==> src/rtl/mult_pkg.sv <==
// Shared types and sizing for the round-robin multiplier arbiter.
// Holds the arbiter state encoding and default operand/product widths.
package mult_pkg;

   typedef enum logic {
      IDLE = 1'b0,
      HOLD = 1'b1
   } state_t;

   localparam int DEFAULT_N  = 4;
   localparam int DEFAULT_PW = 2 * DEFAULT_N;

endpackage

==> src/rtl/multiplier.sv <==
// Combinational signed multiplier: N-bit two's complement operands, 2N-bit product.
module multiplier #(
   parameter int N = 4
) (
   input  logic [N-1:0]   a,
   input  logic [N-1:0]   b,
   output logic [2*N-1:0] p
);

   logic [2*N-1:0] a_ext;
   logic [2*N-1:0] b_ext;

   // Sign-extend to full width so the low 2N bits of the product are exact.
   assign a_ext = {{N{a[N-1]}}, a};
   assign b_ext = {{N{b[N-1]}}, b};
   assign p     = a_ext * b_ext;

endmodule

==> src/rtl/mult_rr_arbiter.sv <==
// Two-client round-robin arbiter sharing one multiplier; the product is registered
// and held until its owner accepts it, with accept and a new grant allowed on one edge.
module mult_rr_arbiter
   import mult_pkg::*;
#(
   parameter int N = DEFAULT_N
) (
   input  logic           clk,
   input  logic           rst_n,
   input  logic [1:0]     req_valid,
   output logic [1:0]     req_ready,
   input  logic [N-1:0]   a0,
   input  logic [N-1:0]   b0,
   input  logic [N-1:0]   a1,
   input  logic [N-1:0]   b1,
   output logic [1:0]     rsp_valid,
   input  logic [1:0]     rsp_ready,
   output logic [2*N-1:0] rsp_p,
   output logic           busy
);

   localparam int PW = 2 * N;

   state_t        state;
   logic          own;
   logic          last;
   logic          arb_en;
   logic          grant;
   logic          win;
   logic [N-1:0]  mult_a;
   logic [N-1:0]  mult_b;
   logic [PW-1:0] mult_p;

   // A held result blocks arbitration unless its owner is consuming it this cycle.
   assign arb_en = (state == IDLE) || rsp_ready[own];
   assign grant  = rst_n && arb_en && (req_valid != 2'b00);

   always_comb begin
      win = ~last;
      case (req_valid)
         2'b01:   win = 1'b0;
         2'b10:   win = 1'b1;
         default: win = ~last;
      endcase
   end

   assign req_ready = grant ? (win ? 2'b10 : 2'b01) : 2'b00;
   assign mult_a    = win ? a1 : a0;
   assign mult_b    = win ? b1 : b0;

   multiplier #(.N(N)) u_mult (
      .a (mult_a),
      .b (mult_b),
      .p (mult_p)
   );

   always_ff @(posedge clk or negedge rst_n) begin
      if (!rst_n) begin
         state <= IDLE;
         own   <= 1'b0;
         last  <= 1'b1;
         rsp_p <= '0;
      end else if (grant) begin
         state <= HOLD;
         own   <= win;
         last  <= win;
         rsp_p <= mult_p;
      end else if (state == HOLD && rsp_ready[own]) begin
         state <= IDLE;
      end
   end

   assign busy      = (state == HOLD);
   assign rsp_valid = busy ? (own ? 2'b10 : 2'b01) : 2'b00;

endmodule
==> config.mk <==
export PLATFORM = asap7
export DESIGN_NAME = mult_rr_arbiter
export DESIGN_NICKNAME = d
export VERILOG_FILES = /design/src/rtl/mult_pkg.sv /design/src/rtl/multiplier.sv /design/src/rtl/mult_rr_arbiter.sv
export SDC_FILE = /design/constraint.sdc
export NUM_CORES = 1
export LEC_CHECK = 0
export BUFFER_PORTS_ARGS = -buffer_cell BUFx2_ASAP7_75t_R
export CORE_MARGIN = 1.5
export CORE_UTILIZATION = 58
export CORNER = TC
export CTS_CLUSTER_SIZE = 8
export DETAILED_ROUTE_END_ITERATION = 10
export PLACE_DENSITY = 0.95
export SYNTH_ARGS = -nofsm -noshare
export SYNTH_HDL_FRONTEND = slang
export SYNTH_HIERARCHICAL = 1
export SYNTH_MINIMUM_KEEP_SIZE = 0
export SYNTH_SLANG_ARGS = --single-unit
==> constraint.sdc <==
# times in ps, capacitances in fF
create_clock -name clk -period 1016 [get_ports clk]
set_clock_uncertainty 10 [all_clocks]
set_input_delay 50.8 -clock clk [delete_from_list [all_inputs] [get_ports clk]]
set_output_delay 50.8 -clock clk [all_outputs]
set_load 1 [all_outputs]
# Word level (Yosys, flattened, before mapping)
# Cells that the tools add are included.
word_totals:
  reg_bits: 11
  elab_cells: 27
  out_inout_bits: 13
  in_bits: 22
op_classes:
  n_bitwise: 2
  n_mul: 1
  eq_ne: 2
  mux: 11
  n_lt_le_gt_ge: 1
  reduce_logical: 6
op_table:
  columns: ["cell", "count"]
  rows:
  - ["4-bit by 4-bit multiplier with 8-bit output", 1]
  - ["2-bit 2-to-1 mux", 4]
  - ["4-bit 2-to-1 mux", 2]
  - ["1-bit 2-to-1 mux", 4]
  - ["2-bit nonzero test", 2]
  - ["1-bit logical AND", 3]
  - ["2-bit by 1-bit == test with 1-bit output (second input constant)", 1]
  - ["2-bit == test (second input constant)", 1]
  - ["1-bit by 2-bit < comparator with 1-bit output (second input constant)", 1]
  - ["1-bit inverter", 2]
  - ["1-bit case mux with 2 select lines", 1]
  - ["1-bit logical OR", 1]

# Longest topological paths before layout
# Gate-level depths: netlist of run 1.
logic_depth:
  ltp_word: 6
  ltp_mapped: 15
  depth_no_buf: 15

# Hierarchy
# Netlist of run 1, hierarchy kept.
modules_own_cells:
  columns: ["mod", "instances", "cells_per_inst", "seq_area_each_um2", "area_each_um2"]
  rows:
  - ["mult_rr_arbiter", 1, 76, 4.170, 9.667]
  - ["multiplier", 1, 65, 0.000, 7.669]

# Worst setup path before layout of run 1
# OpenSTA, ideal clock, no wires.
synth_timing:
  kind: "register to register"
  from: "register last"
  to: "register rsp_p[5]"
  arrival_time_ps: 536.0
  setup_time_ps: 19.0
  required_time_ps: 987.0
  n_path_buf: 0
  synth_period_minus_slack_ps: 565.0
  slack_ps: 451.0
  path_stages_with_launch: 15
  cell_sequence: "DFFASRHQNx1 MAJx2 AND2x2 AO21x1 INVx1 AND2x2 FAx1 FAx1 INVx1 FAx1 NAND2x1 FAx1 XNOR2x2 OR3x1 OA21x2"
synth_between:
  elab_chain_len: 4
  word_cells_on_any_way: 5
  classes_between: "mul: 1; mux: 3; bitwise: 1"
synth_lines:
  columns: ["element", "line", "text"]
  rows:
  - ["start, declared", "mult_rr_arbiter.sv:26", "logic last;"]
  - ["start signal, assigned", "mult_rr_arbiter.sv:66", "last <= win;"]
  - ["1-bit inverter", "mult_rr_arbiter.sv:43", "default: win = ~last;"]
  - ["1-bit case mux with 2 select lines", "mult_rr_arbiter.sv:40", "case (req_valid)"]
  - ["4-bit 2-to-1 mux", "mult_rr_arbiter.sv:48", "assign mult_a = win ? a1 : a0;"]
  - ["named net mult_a[0]", "mult_rr_arbiter.sv:30", "logic [N-1:0] mult_a;"]
  - ["4-bit by 4-bit multiplier with 8-bit output", "multiplier.sv:16", "assign p = a_ext * b_ext;"]
  - ["named net mult_p[5]", "mult_rr_arbiter.sv:32", "logic [PW-1:0] mult_p;"]
  - ["end signal, assigned", "mult_rr_arbiter.sv:67", "rsp_p <= mult_p;"]
  - ["end, declared", "mult_rr_arbiter.sv:18", "output logic [2*N-1:0] rsp_p,"]
# The timed path passes the listed nets, and every way through them passes these cells.
# A chain may end at the register's enable or synchronous reset.

# Worst setup path after layout of run 1
# Ends and elaborated chain as after synthesis.

==> results of run 1 <==
-- cells in the final DEF (no fill, tap or decap), types with 9 or more instances in the layout --
master	n
INVx1	24
AO21x1	11
BUFx2	39
DFFASRHQNx1	11
TIEHIx1	11
XNOR2x2	9
AND2x2	21
-- Yosys cell counts, types with 3 or more instances --
master,number
DFFASRHQNx1,11
NOR2x1,6
OA21x2,8
INVx1,24
MAJx2,3
OR3x1,8
FAx1,8
XNOR2x2,9
XNOR2x1,4
AND3x1,3
NAND2x1,8
AO21x1,11
AND2x2,21
-- report_power, final --
part           internal [mW]  switching (mW)  total, mW
clock                0.00399         0.00436    0.00835
combinational         0.0554          0.0492      0.105
sequential            0.0219         0.00313     0.0250
total                 0.0813          0.0567      0.138
-- per-layer routing --
metal	GRT usage	vias up	wire, um	share of wire
M5	0.01322	0	12	0.035
M4	0.03844	16	44	0.13
M2	0.1046	718	110	0.32
M7	0	-	0	0
M6	0	0	0	0
M3	0.1239	88	179	0.52
M1	-	501	-	-
-- how the worst max path moves through the flow --
stage / endpoint / slack, ps / cells after the start
6_report: rsp_p[5] / 396 / 14
5_1_grt: rsp_p[5] / 366 / 14
4_1_cts: rsp_p[5] / 401 / 14
3_5_place_dp: rsp_p[5] / 387 / 16
3_3_place_gp: rsp_p[5] / 409 / 15
2_1_floorplan: rsp_p[5] / 451 / 14
-- sequential cells by signal, indices dropped and copies added, names as in the netlist --
| name | cells |
|---|---|
| rsp_p | 8 |
| last | 1 |
| busy | 1 |
| own | 1 |
-- stage by stage --
stage                     hold WS, ps  setup slack (ps)  utilization  instances  total power, mW
after floorplan                 14.13             451.0            -        151           0.1157
after global placement          46.90             409.1       0.7504        220           0.1267
after detailed placement        47.75             387.4       0.7504        220           0.1288
after CTS                      0.1346             400.9       0.7608        224           0.1373
after global routing            14.51             365.9       0.7634        225           0.1429
final                           14.47             396.2       0.7634        225           0.1380
-- worst max-delay path, stage by stage (launching register included) --
cell         delay (ps)
DFFASRHQNx1          71
MAJx2                44
AND2x2               25
AO21x1               32
INVx1                16
AND2x2               24
FAx1                 64
FAx1                 81
INVx1                19
FAx1                 80
NAND2x1              38
FAx1                 26
XNOR2x2              33
OR3x1                15
OA21x2               21
-- cell families after synthesis --
family / count (synthesis) / synth area share
AND/OR/NAND/NOR: 49 / 0.2506
AO/OA/AOI/OAI: 26 / 0.1615
XOR/XNOR: 15 / 0.1421
buffers and inverters: 28 / 0.08579
other: 1 / 0.002523
adder cells (fa/ha/maj): 11 / 0.1169
flip-flops: 11 / 0.2405
-- area by class of cell --
cell class | count | area, um^2 | area share
flip-flops and latches | 11 | 4.170 | 0.1952
clock buffers | 4 | 0.2916 | 0.01365
multi-input cells | 101 | 11.63 | 0.5447
tie cells | 11 | 0.4811 | 0.02253
well taps | 38 | 1.108 | 0.05188
repair buffers | 35 | 2.552 | 0.1195
inverters | 25 | 1.123 | 0.05256
==> reports/results.tsv, run 1 <==
stage	metric	value	unit
yosys	area share of the largest cell type after synthesis	0.2405	
sta	minimum clock period	619.8	ps
place	placed inst area	21.00	um^2
floorplan	Top Ports	35	
yosys	Synth Area per Inst	0.1230	um^2
floorplan	row count	19	
yosys	ys flop type	DFFASRHQNx1	
global_routing	GRT Total Usage	0.05751	
drt	Post-Route WL	347	um
sta	Least-Margin Pin Slew	88.08	ps
floorplan	initial core utilization	0.6196	
critical_path	Worst R2R Path Depth	14	
job	MaxCap Viol Count	0	
global_routing	total global routing overflow	0	
floorplan	area of the die	71.69	um^2
drt	via count	1323	
critical_path	reg-to-reg critical path endpoint	rsp_p[5]	
sta	Final Hold Violating Endpoints	0	
cells_and_area	share of post-route cells with drive strength above 1	0.4759	
yosys	Seq/Total Area, Yosys	0.2405	
critical_path	RR Startpoint	last	
global_routing	largest net degree at the start of global routing	14	
cts	worst skew pair latency	41	ps
cells_and_area	Diodes inserted	0	
floorplan	Die H	8.467	um
floorplan	core area	27.98	um^2
critical_path	reg2reg setup slack	396	ps
critical_path	WP data required	1029	ps
hold_path	worst min path class	input port to asynchronous set/reset pin	
cts	# hold bufs at CTS	0	
drt	Iteration-0 DRC Markers	9	
yosys	Synth Cell Area	17.34	um^2
place	Placer Congestion	0.4914	
yosys	largest cells by area after synthesis	DFFASRHQNx1, AND2x2, FAx1, XNOR2x2, INVx1	
critical_path	worst path arrival time	633	ps
cells_and_area	Final nets	218	
yosys	Yosys cell types	26	
cts	cts repair resizes	0	
place	Final HPWL DP	278.6	um
drt	DRT Pass-1 Iters	5	
sta	RSZ-0062 raised after global routing	no	
global_routing	vias in the first global route	1244	
pwr	Worst VDD drop	0.003026	V
cts	H-tree Lvls	1	
yosys	Post-synth ARST share	1.000	
yosys	cell taking the most area after synthesis	DFFASRHQNx1	
cts	Num CTS Buffers	3	
place	IO Port Bufs	34	
cts	clock transition at the registers of the reported paths	22	ps
critical_path	Setup Crit Path Kind	flop to flop	
critical_path	CP Launch Type	flop	
critical_path	Crit. End Element	flop	
drt	ANT nets after route	0	
yosys	Mapped Cells	141	
yosys	#FFs+latches synth	11	
cells_and_area	fin area	21.36	um^2
critical_path	worst-path fanout max	9	
cts	CTS tree	done	
pwr	LEAKAGE	14.64	nW
yosys	synth warn	33	
floorplan	Die Wd	8.467	um
sta	Slew headroom	0.7247	
drt	DRC	0	
critical_path	Setup crit start	last	
drt	DR vias/cell	5.880	
cts	root buf cell	BUFx2	
global_routing	first-pass GRT wire length	533	um
sta	Slew Viols, Final	0	
cts	Max clock buf depth	2	
cts	setup bufs post-CTS	0	
sta	Finish-stage setup viols	0	
pwr	PwrDens	6459	mW/mm^2
sta	Fmax	1.613	GHz
cells_and_area	area grow syn2layout	23.21	%
cells_and_area	fill count	117	
run_status	status	finished clean	
drt	drt wl/cell	1.542	um
sta	Final Cycle Share	0.6100	
cts	clk sinks	11	
sta	Sum Neg Setup Slack	0	ps
No activity file was read; power rests on OpenSTA's default activity.
==> run 2, diff against run 1 <==
--- a/config.mk
+++ b/config.mk
@@ -7,11 +7,11 @@
 export LEC_CHECK = 0
 export BUFFER_PORTS_ARGS = -buffer_cell BUFx2_ASAP7_75t_R
 export CORE_MARGIN = 1.5
-export CORE_UTILIZATION = 58
+export CORE_UTILIZATION = 49
 export CORNER = TC
 export CTS_CLUSTER_SIZE = 8
 export DETAILED_ROUTE_END_ITERATION = 10
-export PLACE_DENSITY = 0.95
+export PLACE_DENSITY = 0.9
 export SYNTH_ARGS = -nofsm -noshare
 export SYNTH_HDL_FRONTEND = slang
 export SYNTH_HIERARCHICAL = 1
==> constraint.sdc (replaced) <==
# times in ps, capacitances in fF
create_clock -name clk -period 523 [get_ports clk]
set_clock_uncertainty 10 [all_clocks]
set_input_delay 26.15 -clock clk [delete_from_list [all_inputs] [get_ports clk]]
set_output_delay 26.15 -clock clk [all_outputs]
set_load 1 [all_outputs]
==> run 2 against run 1 <==
  * The flow now finishes with violations (setup timing)
  * Setup slack got worse by 440 ps
  * Count of clock-buffer cells in the layout did not move
  * Sequential power rose by 96%
  * Sequential cell count did not move
  * Register-to-register slack got worse by 440 ps
  * Die area rose by 12%
  * Worst hold slack got worse by 13 ps
  * Non-clock buffer count rose by 23
  * Via count rose by 6.2%
  * Critical path type unchanged
  * Highest routed layer unchanged
==> reports/results.tsv, run 2 (synthesis gave the netlist of run 1 again) <==
stage	metric	value	unit
critical_path	Crit. End Element	flop	
run_status	failing checks	setup timing	
cells_and_area	flip-flop count of the largest register after layout	8	
cts	worst skew pair latency	40	ps
job	MaxCap Viol Count	0	
sta	Slew Viols, Final	0	
sta	Slew headroom	0.7374	
hold_path	worst hold endpoint	own	
cts	clock transition at the registers of the reported paths	22	ps
cts	CTS tree	done	
drt	ANT nets after route	0	
cells_and_area	commonest non-fill, non-tap cells in the layout	BUFx2, INVx1, BUFx3	
cells_and_area	fin util	0.7200	
place	dpl cells	241	
cts	Num CTS Buffers	3	
floorplan	core area	33.37	um^2
cts	Max clock buf depth	2	
floorplan	row count	21	
drt	DRC	0	
cells_and_area	share of post-route cells with drive strength above 1	0.5877	
place	IO Port Bufs	34	
sta	Finish-stage setup viols	5	
cts	clk sinks	11	
floorplan	Die H	8.948	um
critical_path	worst-path fanout max	5	
cells_and_area	most common cell after layout, fill and taps aside	BUFx2	
floorplan	initial core utilization	0.5194	
drt	drt wl/cell	1.431	um
sta	Final WS setup	-41.22	ps
drt	DRT Pass-1 Iters	2	
sta	Fmax	1.772	GHz
drt	Iteration-0 DRC Markers	21	
place	Final HPWL DP	314.5	um
cells_and_area	area grow syn2layout	38.60	%
floorplan	area of the die	80.07	um^2
sta	RSZ-0062 raised after global routing	yes	
global_routing	GRT Total Usage	0.05806	
global_routing	first-pass GRT wire length	609	um
hold_path	hold_sp	rsp_ready[0]	
cts	root buf cell	BUFx2	
critical_path	CP Launch Type	flop	
pwr	LEAKAGE	17.97	nW
critical_path	worst path arrival time	587	ps
sta	Final Hold Violating Endpoints	0	
global_routing	total global routing overflow	0	
cts	H-tree Lvls	1	
global_routing	vias in the first global route	1404	
critical_path	reg-to-reg critical path endpoint	rsp_p[5]	
pwr	Worst VDD drop	0.01043	V
sta	minimum clock period	564.2	ps
drt	Post-Route WL	362	um
floorplan	Top Ports	35	
cells_and_area	final cell count without fillers	253	
critical_path	RR Startpoint	last	
critical_path	reg2reg setup slack	-41	ps
hold_path	WHS Path Cells	3	
critical_path	Setup Crit Path Kind	flop to flop	
sta	Least-Margin Pin Slew	84.04	ps
cells_and_area	Diodes inserted	0	
run_status	status	finished with violations	
drt	DR vias/cell	5.553	
hold_path	worst min path class	input port to flop	
cells_and_area	Most flops, register	rsp_p	
floorplan	Die Wd	8.948	um
drt	via count	1405	
place	Placer Congestion	0.4904	
sta	Final Cycle Share	1.079	
critical_path	WP data required	546	ps
global_routing	largest net degree at the start of global routing	13	
pwr	PwrDens	12720	mW/mm^2
critical_path	Worst R2R Path Depth	15	
cells_and_area	Final nets	242	
[run 2: cell count changes in the layout (fill, tap and decap cells not counted), moves of 2 or more]
cell     before  now
AND2x2       21   19
AO21x1       11    5
INVx2         0    3
NAND2x2       1    3
AND2x4        0    2
BUFx3         0   21
INVx1        24   21
AO21x2        0    6
NAND2x1       8    6
[run 2: how the worst max path moves through the flow]
stage | to | startpoint
floorplan | rsp_p[5] | last
global placement | rsp_p[5] | last
detailed placement | rsp_p[5] | last
CTS | rsp_p[5] | last
global route | rsp_p[5] | last
finish | rsp_p[5] | last
[run 2: layout make-up]
cell class,instances,area (um^2)
multi-input cells,102,12.09
fillers,168,9.346
repair buffers,58,4.607
flip-flops and latches,11,4.170
well taps,42,1.225
inverters,25,1.166
tie cells,11,0.4811
clock buffers,4,0.2916
[run 2: what timing repair did]
item                                    CTS  global route
setup buffers                             5             0
hold buffers                              2             0
resized for setup                         5             0
hold endpoints to repair                 11             0
gates cloned                              1             0
pin swaps                                 8             3
endpoints found under the setup margin    5             5
[run 2: per-stage QoR]
step	setup WS (ps)	area [um^2]	total power, mW	hold WS (ps)	setup TNS (ps)
after floorplan	-36.57	17.93	0.2271	-10.52	-108.7
after detailed placement	-53.89	22.76	0.2789	22.25	-200.7
final	-41.22	24.03	0.3055	1.400	-123.1
after CTS	-38.38	24.03	0.3061	2.062	-107.9
after global routing	-67.20	24.03	0.3166	2.364	-253.4
after global placement	-33.95	22.76	0.2727	21.98	-115.3
[run 2: worst max-delay path, cell delays in order (launching register included)]
cell	delay [ps]
DFFASRHQNx1	78
MAJx2	45
AND2x2	23
AO21x2	27
INVx2	10
AND2x4	20
FAx1	60
FAx1	61
INVx1	19
FAx1	52
BUFx3	29
NAND2x2	11
FAx1	26
XNOR2x2	41
OR3x1	26
OA21x2	18
[run 2: where the power goes]
| part | switching [mW] | total [mW] | internal [mW] |
|---|---|---|---|
| Combinational | 0.103 | 0.241 | 0.137 |
| Sequential | 0.00655 | 0.0491 | 0.0425 |
| Clock | 0.00785 | 0.0156 | 0.00774 |
| Total | 0.118 | 0.306 | 0.188 |
[run 2: metal layers]
metal	global-route usage	share of wire	up-vias	routed length [um]
M1	-	-	552	-
M2	0.1136	0.33	754	120
M3	0.1313	0.52	88	190
M4	0.01665	0.11	11	40
M5	0.01818	0.030	0	11
M6	0	0	0	0
M7	0	0	-	0
==> run 3, diff against run 2 <==
--- a/config.mk
+++ b/config.mk
@@ -11,7 +11,7 @@
 export CORNER = TC
 export CTS_CLUSTER_SIZE = 8
 export DETAILED_ROUTE_END_ITERATION = 10
-export PLACE_DENSITY = 0.9
+export PLACE_DENSITY = 0.78
 export SYNTH_ARGS = -nofsm -noshare
 export SYNTH_HDL_FRONTEND = slang
 export SYNTH_HIERARCHICAL = 1
==> run 3 against run 2 <==
  * The flow still finishes with violations (setup timing)
  * Non-clock buffer count rose by 4
  * Setup slack gained 10 ps
  * Worst hold slack improved by 7.7 ps
  * Sequential cell count unchanged
  * Cell count up 1.6%
  * Sequential power is 1% lower
  * Combinational power rose by 2%
  * First-iteration DRC count shrank 24%
  * Global-route usage shrank 0.16 points
  * Count of clock-buffer cells in the layout unchanged
  * Fmax is 1.8% higher
  * Critical path type unchanged
  * Largest power group unchanged
  * Highest routed layer unchanged
==> reports/results.tsv, run 3 (synthesis gave the netlist of run 1 again) <==
stage	metric	value	unit
sta	RSZ-0062 raised after global routing	yes	
cts	Max clock buf depth	2	
global_routing	first-pass GRT wire length	589	um
run_status	failing checks	setup timing	
critical_path	worst-path fanout max	5	
floorplan	row count	21	
place	pre-CTS WS	-51.50	ps
floorplan	Die Wd	8.948	um
drt	Iteration-0 DRC Markers	16	
job	MaxCap Viol Count	0	
place	Placer Congestion	0.4966	
sta	Final Hold Violating Endpoints	0	
hold_path	worst min path class	input port to asynchronous set/reset pin	
pwr	Tot Pwr	0.3183	mW
global_routing	largest net degree at the start of global routing	13	
cells_and_area	Most flops, register	rsp_p	
sta	minimum clock period	554.0	ps
cts	clk sinks	11	
cells_and_area	flip-flop count of the largest register after layout	8	
cells_and_area	share of post-route cells with drive strength above 1	0.5953	
sta	Final Cycle Share	1.059	
critical_path	worst path arrival time	579	ps
floorplan	Top Ports	35	
global_routing	vias in the first global route	1418	
cts	root buf cell	BUFx2	
critical_path	Crit. End Element	flop	
pwr	PwrDens	12930	mW/mm^2
place	IO Port Bufs	34	
cts	CTS tree	done	
cells_and_area	area grow syn2layout	41.96	%
cells_and_area	most common cell after layout, fill and taps aside	BUFx2	
cells_and_area	Final nets	246	
cts	Num CTS Buffers	3	
drt	drt wl/cell	1.350	um
sta	Slew Viols, Final	0	
drt	ANT nets after route	0	
drt	DRC	0	
cells_and_area	Diodes inserted	0	
cts	H-tree Lvls	1	
critical_path	CP Launch Type	flop	
sta	Slew headroom	0.7442	
cts	worst skew pair latency	41	ps
pwr	Worst VDD drop	0.009270	V
drt	Post-Route WL	347	um
global_routing	total global routing overflow	0	
sta	Final WS setup	-31.01	ps
global_routing	GRT Total Usage	0.05648	
critical_path	Setup Crit Path Kind	flop to flop	
drt	DR vias/cell	5.358	
sta	Finish-stage setup viols	5	
floorplan	Die H	8.948	um
floorplan	area of the die	80.07	um^2
run_status	status	finished with violations	
sta	hold_ws	9.083	ps
sta	Fmax	1.805	GHz
drt	DRT Pass-1 Iters	2	
critical_path	WP data required	548	ps
floorplan	initial core utilization	0.5194	
cts	clock transition at the registers of the reported paths	23	ps
drt	via count	1377	
cells_and_area	commonest non-fill, non-tap cells in the layout	BUFx2, BUFx3, INVx1	
floorplan	core area	33.37	um^2
sta	Least-Margin Pin Slew	81.87	ps
pwr	LEAKAGE	18.81	nW
place	Final HPWL DP	292.2	um
[run 3: changes by cell type in the layout (fill, tap and decap cells not counted)]
cell    delta
AND2x2     -2
BUFx3      +3
BUFx10     +1
AND2x4     +2
[run 3: path summary, 6_finish.rpt]
| path | end | slack [ps] | startpoint | cells after the start |
|---|---|---|---|---|
| max | rsp_p[5] | -31 | last | 15 |
| min reg2reg | rsp_p[7] | 61 | rsp_p[7] | 2 |
| min in group clk | own | 16 | rsp_ready[0] | 4 |
| max reg2reg | rsp_p[5] | -31 | last | 15 |
| max in group asynchronous | last | 454 | rst_n | 3 |
| min | own | 9 | rst_n | 3 |
[run 3: per-layer routing]
layer	vias up	global-route usage	routed length [um]
M7	-	0	0
M6	0	0	0
M5	0	0.02193	10
M4	12	0.02237	44
M3	91	0.1274	176
M2	718	0.1019	115
M1	556	-	-
[run 3: cell type report]
type | count | area, um^2
repair buffers | 62 | 4.943
multi-input cells | 102 | 12.20
well taps | 42 | 1.225
tie cells | 11 | 0.4811
inverters | 25 | 1.166
fillers | 167 | 8.763
clock buffers | 4 | 0.4228
flip-flops and latches | 11 | 4.170
[run 3: repair_timing]
| action | 4_1_cts | 5_1_grt |
|---|---|---|
| gates cloned | 1 | 0 |
| setup buffers | 5 | 4 |
| pin swaps | 12 | 12 |
| setup endpoints to repair | 5 | 5 |
| hold buffers | 3 | 0 |
| gates resized for setup | 4 | 4 |
| endpoints found under the hold margin | 12 | 0 |
[run 3: power breakdown]
group	total (mW)	leakage (nW)	internal, mW	switching [mW]
registers	0.0484	2.05	0.0425	0.00588
clock network	0.0225	0.512	0.0138	0.00870
logic	0.247	16.2	0.144	0.104
total	0.318	18.8	0.200	0.118
[run 3: per-stage QoR]
step	std cells	utilization	instance area, um^2	setup TNS, ps
floorplan	151	-	17.93	-108.7
global placement	240	0.6793	22.67	-121.6
detailed placement	240	0.6793	22.67	-195.4
CTS	253	0.7213	24.07	-114.9
global route	257	0.7374	24.61	-175.8
finish	257	0.7374	24.61	-76.69
[run 3: critical path, cell delays in order (launching register included)]
cell	delay [ps]
DFFASRHQNx1	73
MAJx2	40
AND2x2	22
AO21x2	27
INVx2	10
AND2x4	19
FAx1	61
FAx1	63
INVx1	21
FAx1	53
BUFx3	28
NAND2x2	10
FAx1	24
XNOR2x2	40
OR3x1	26
OA21x2	18
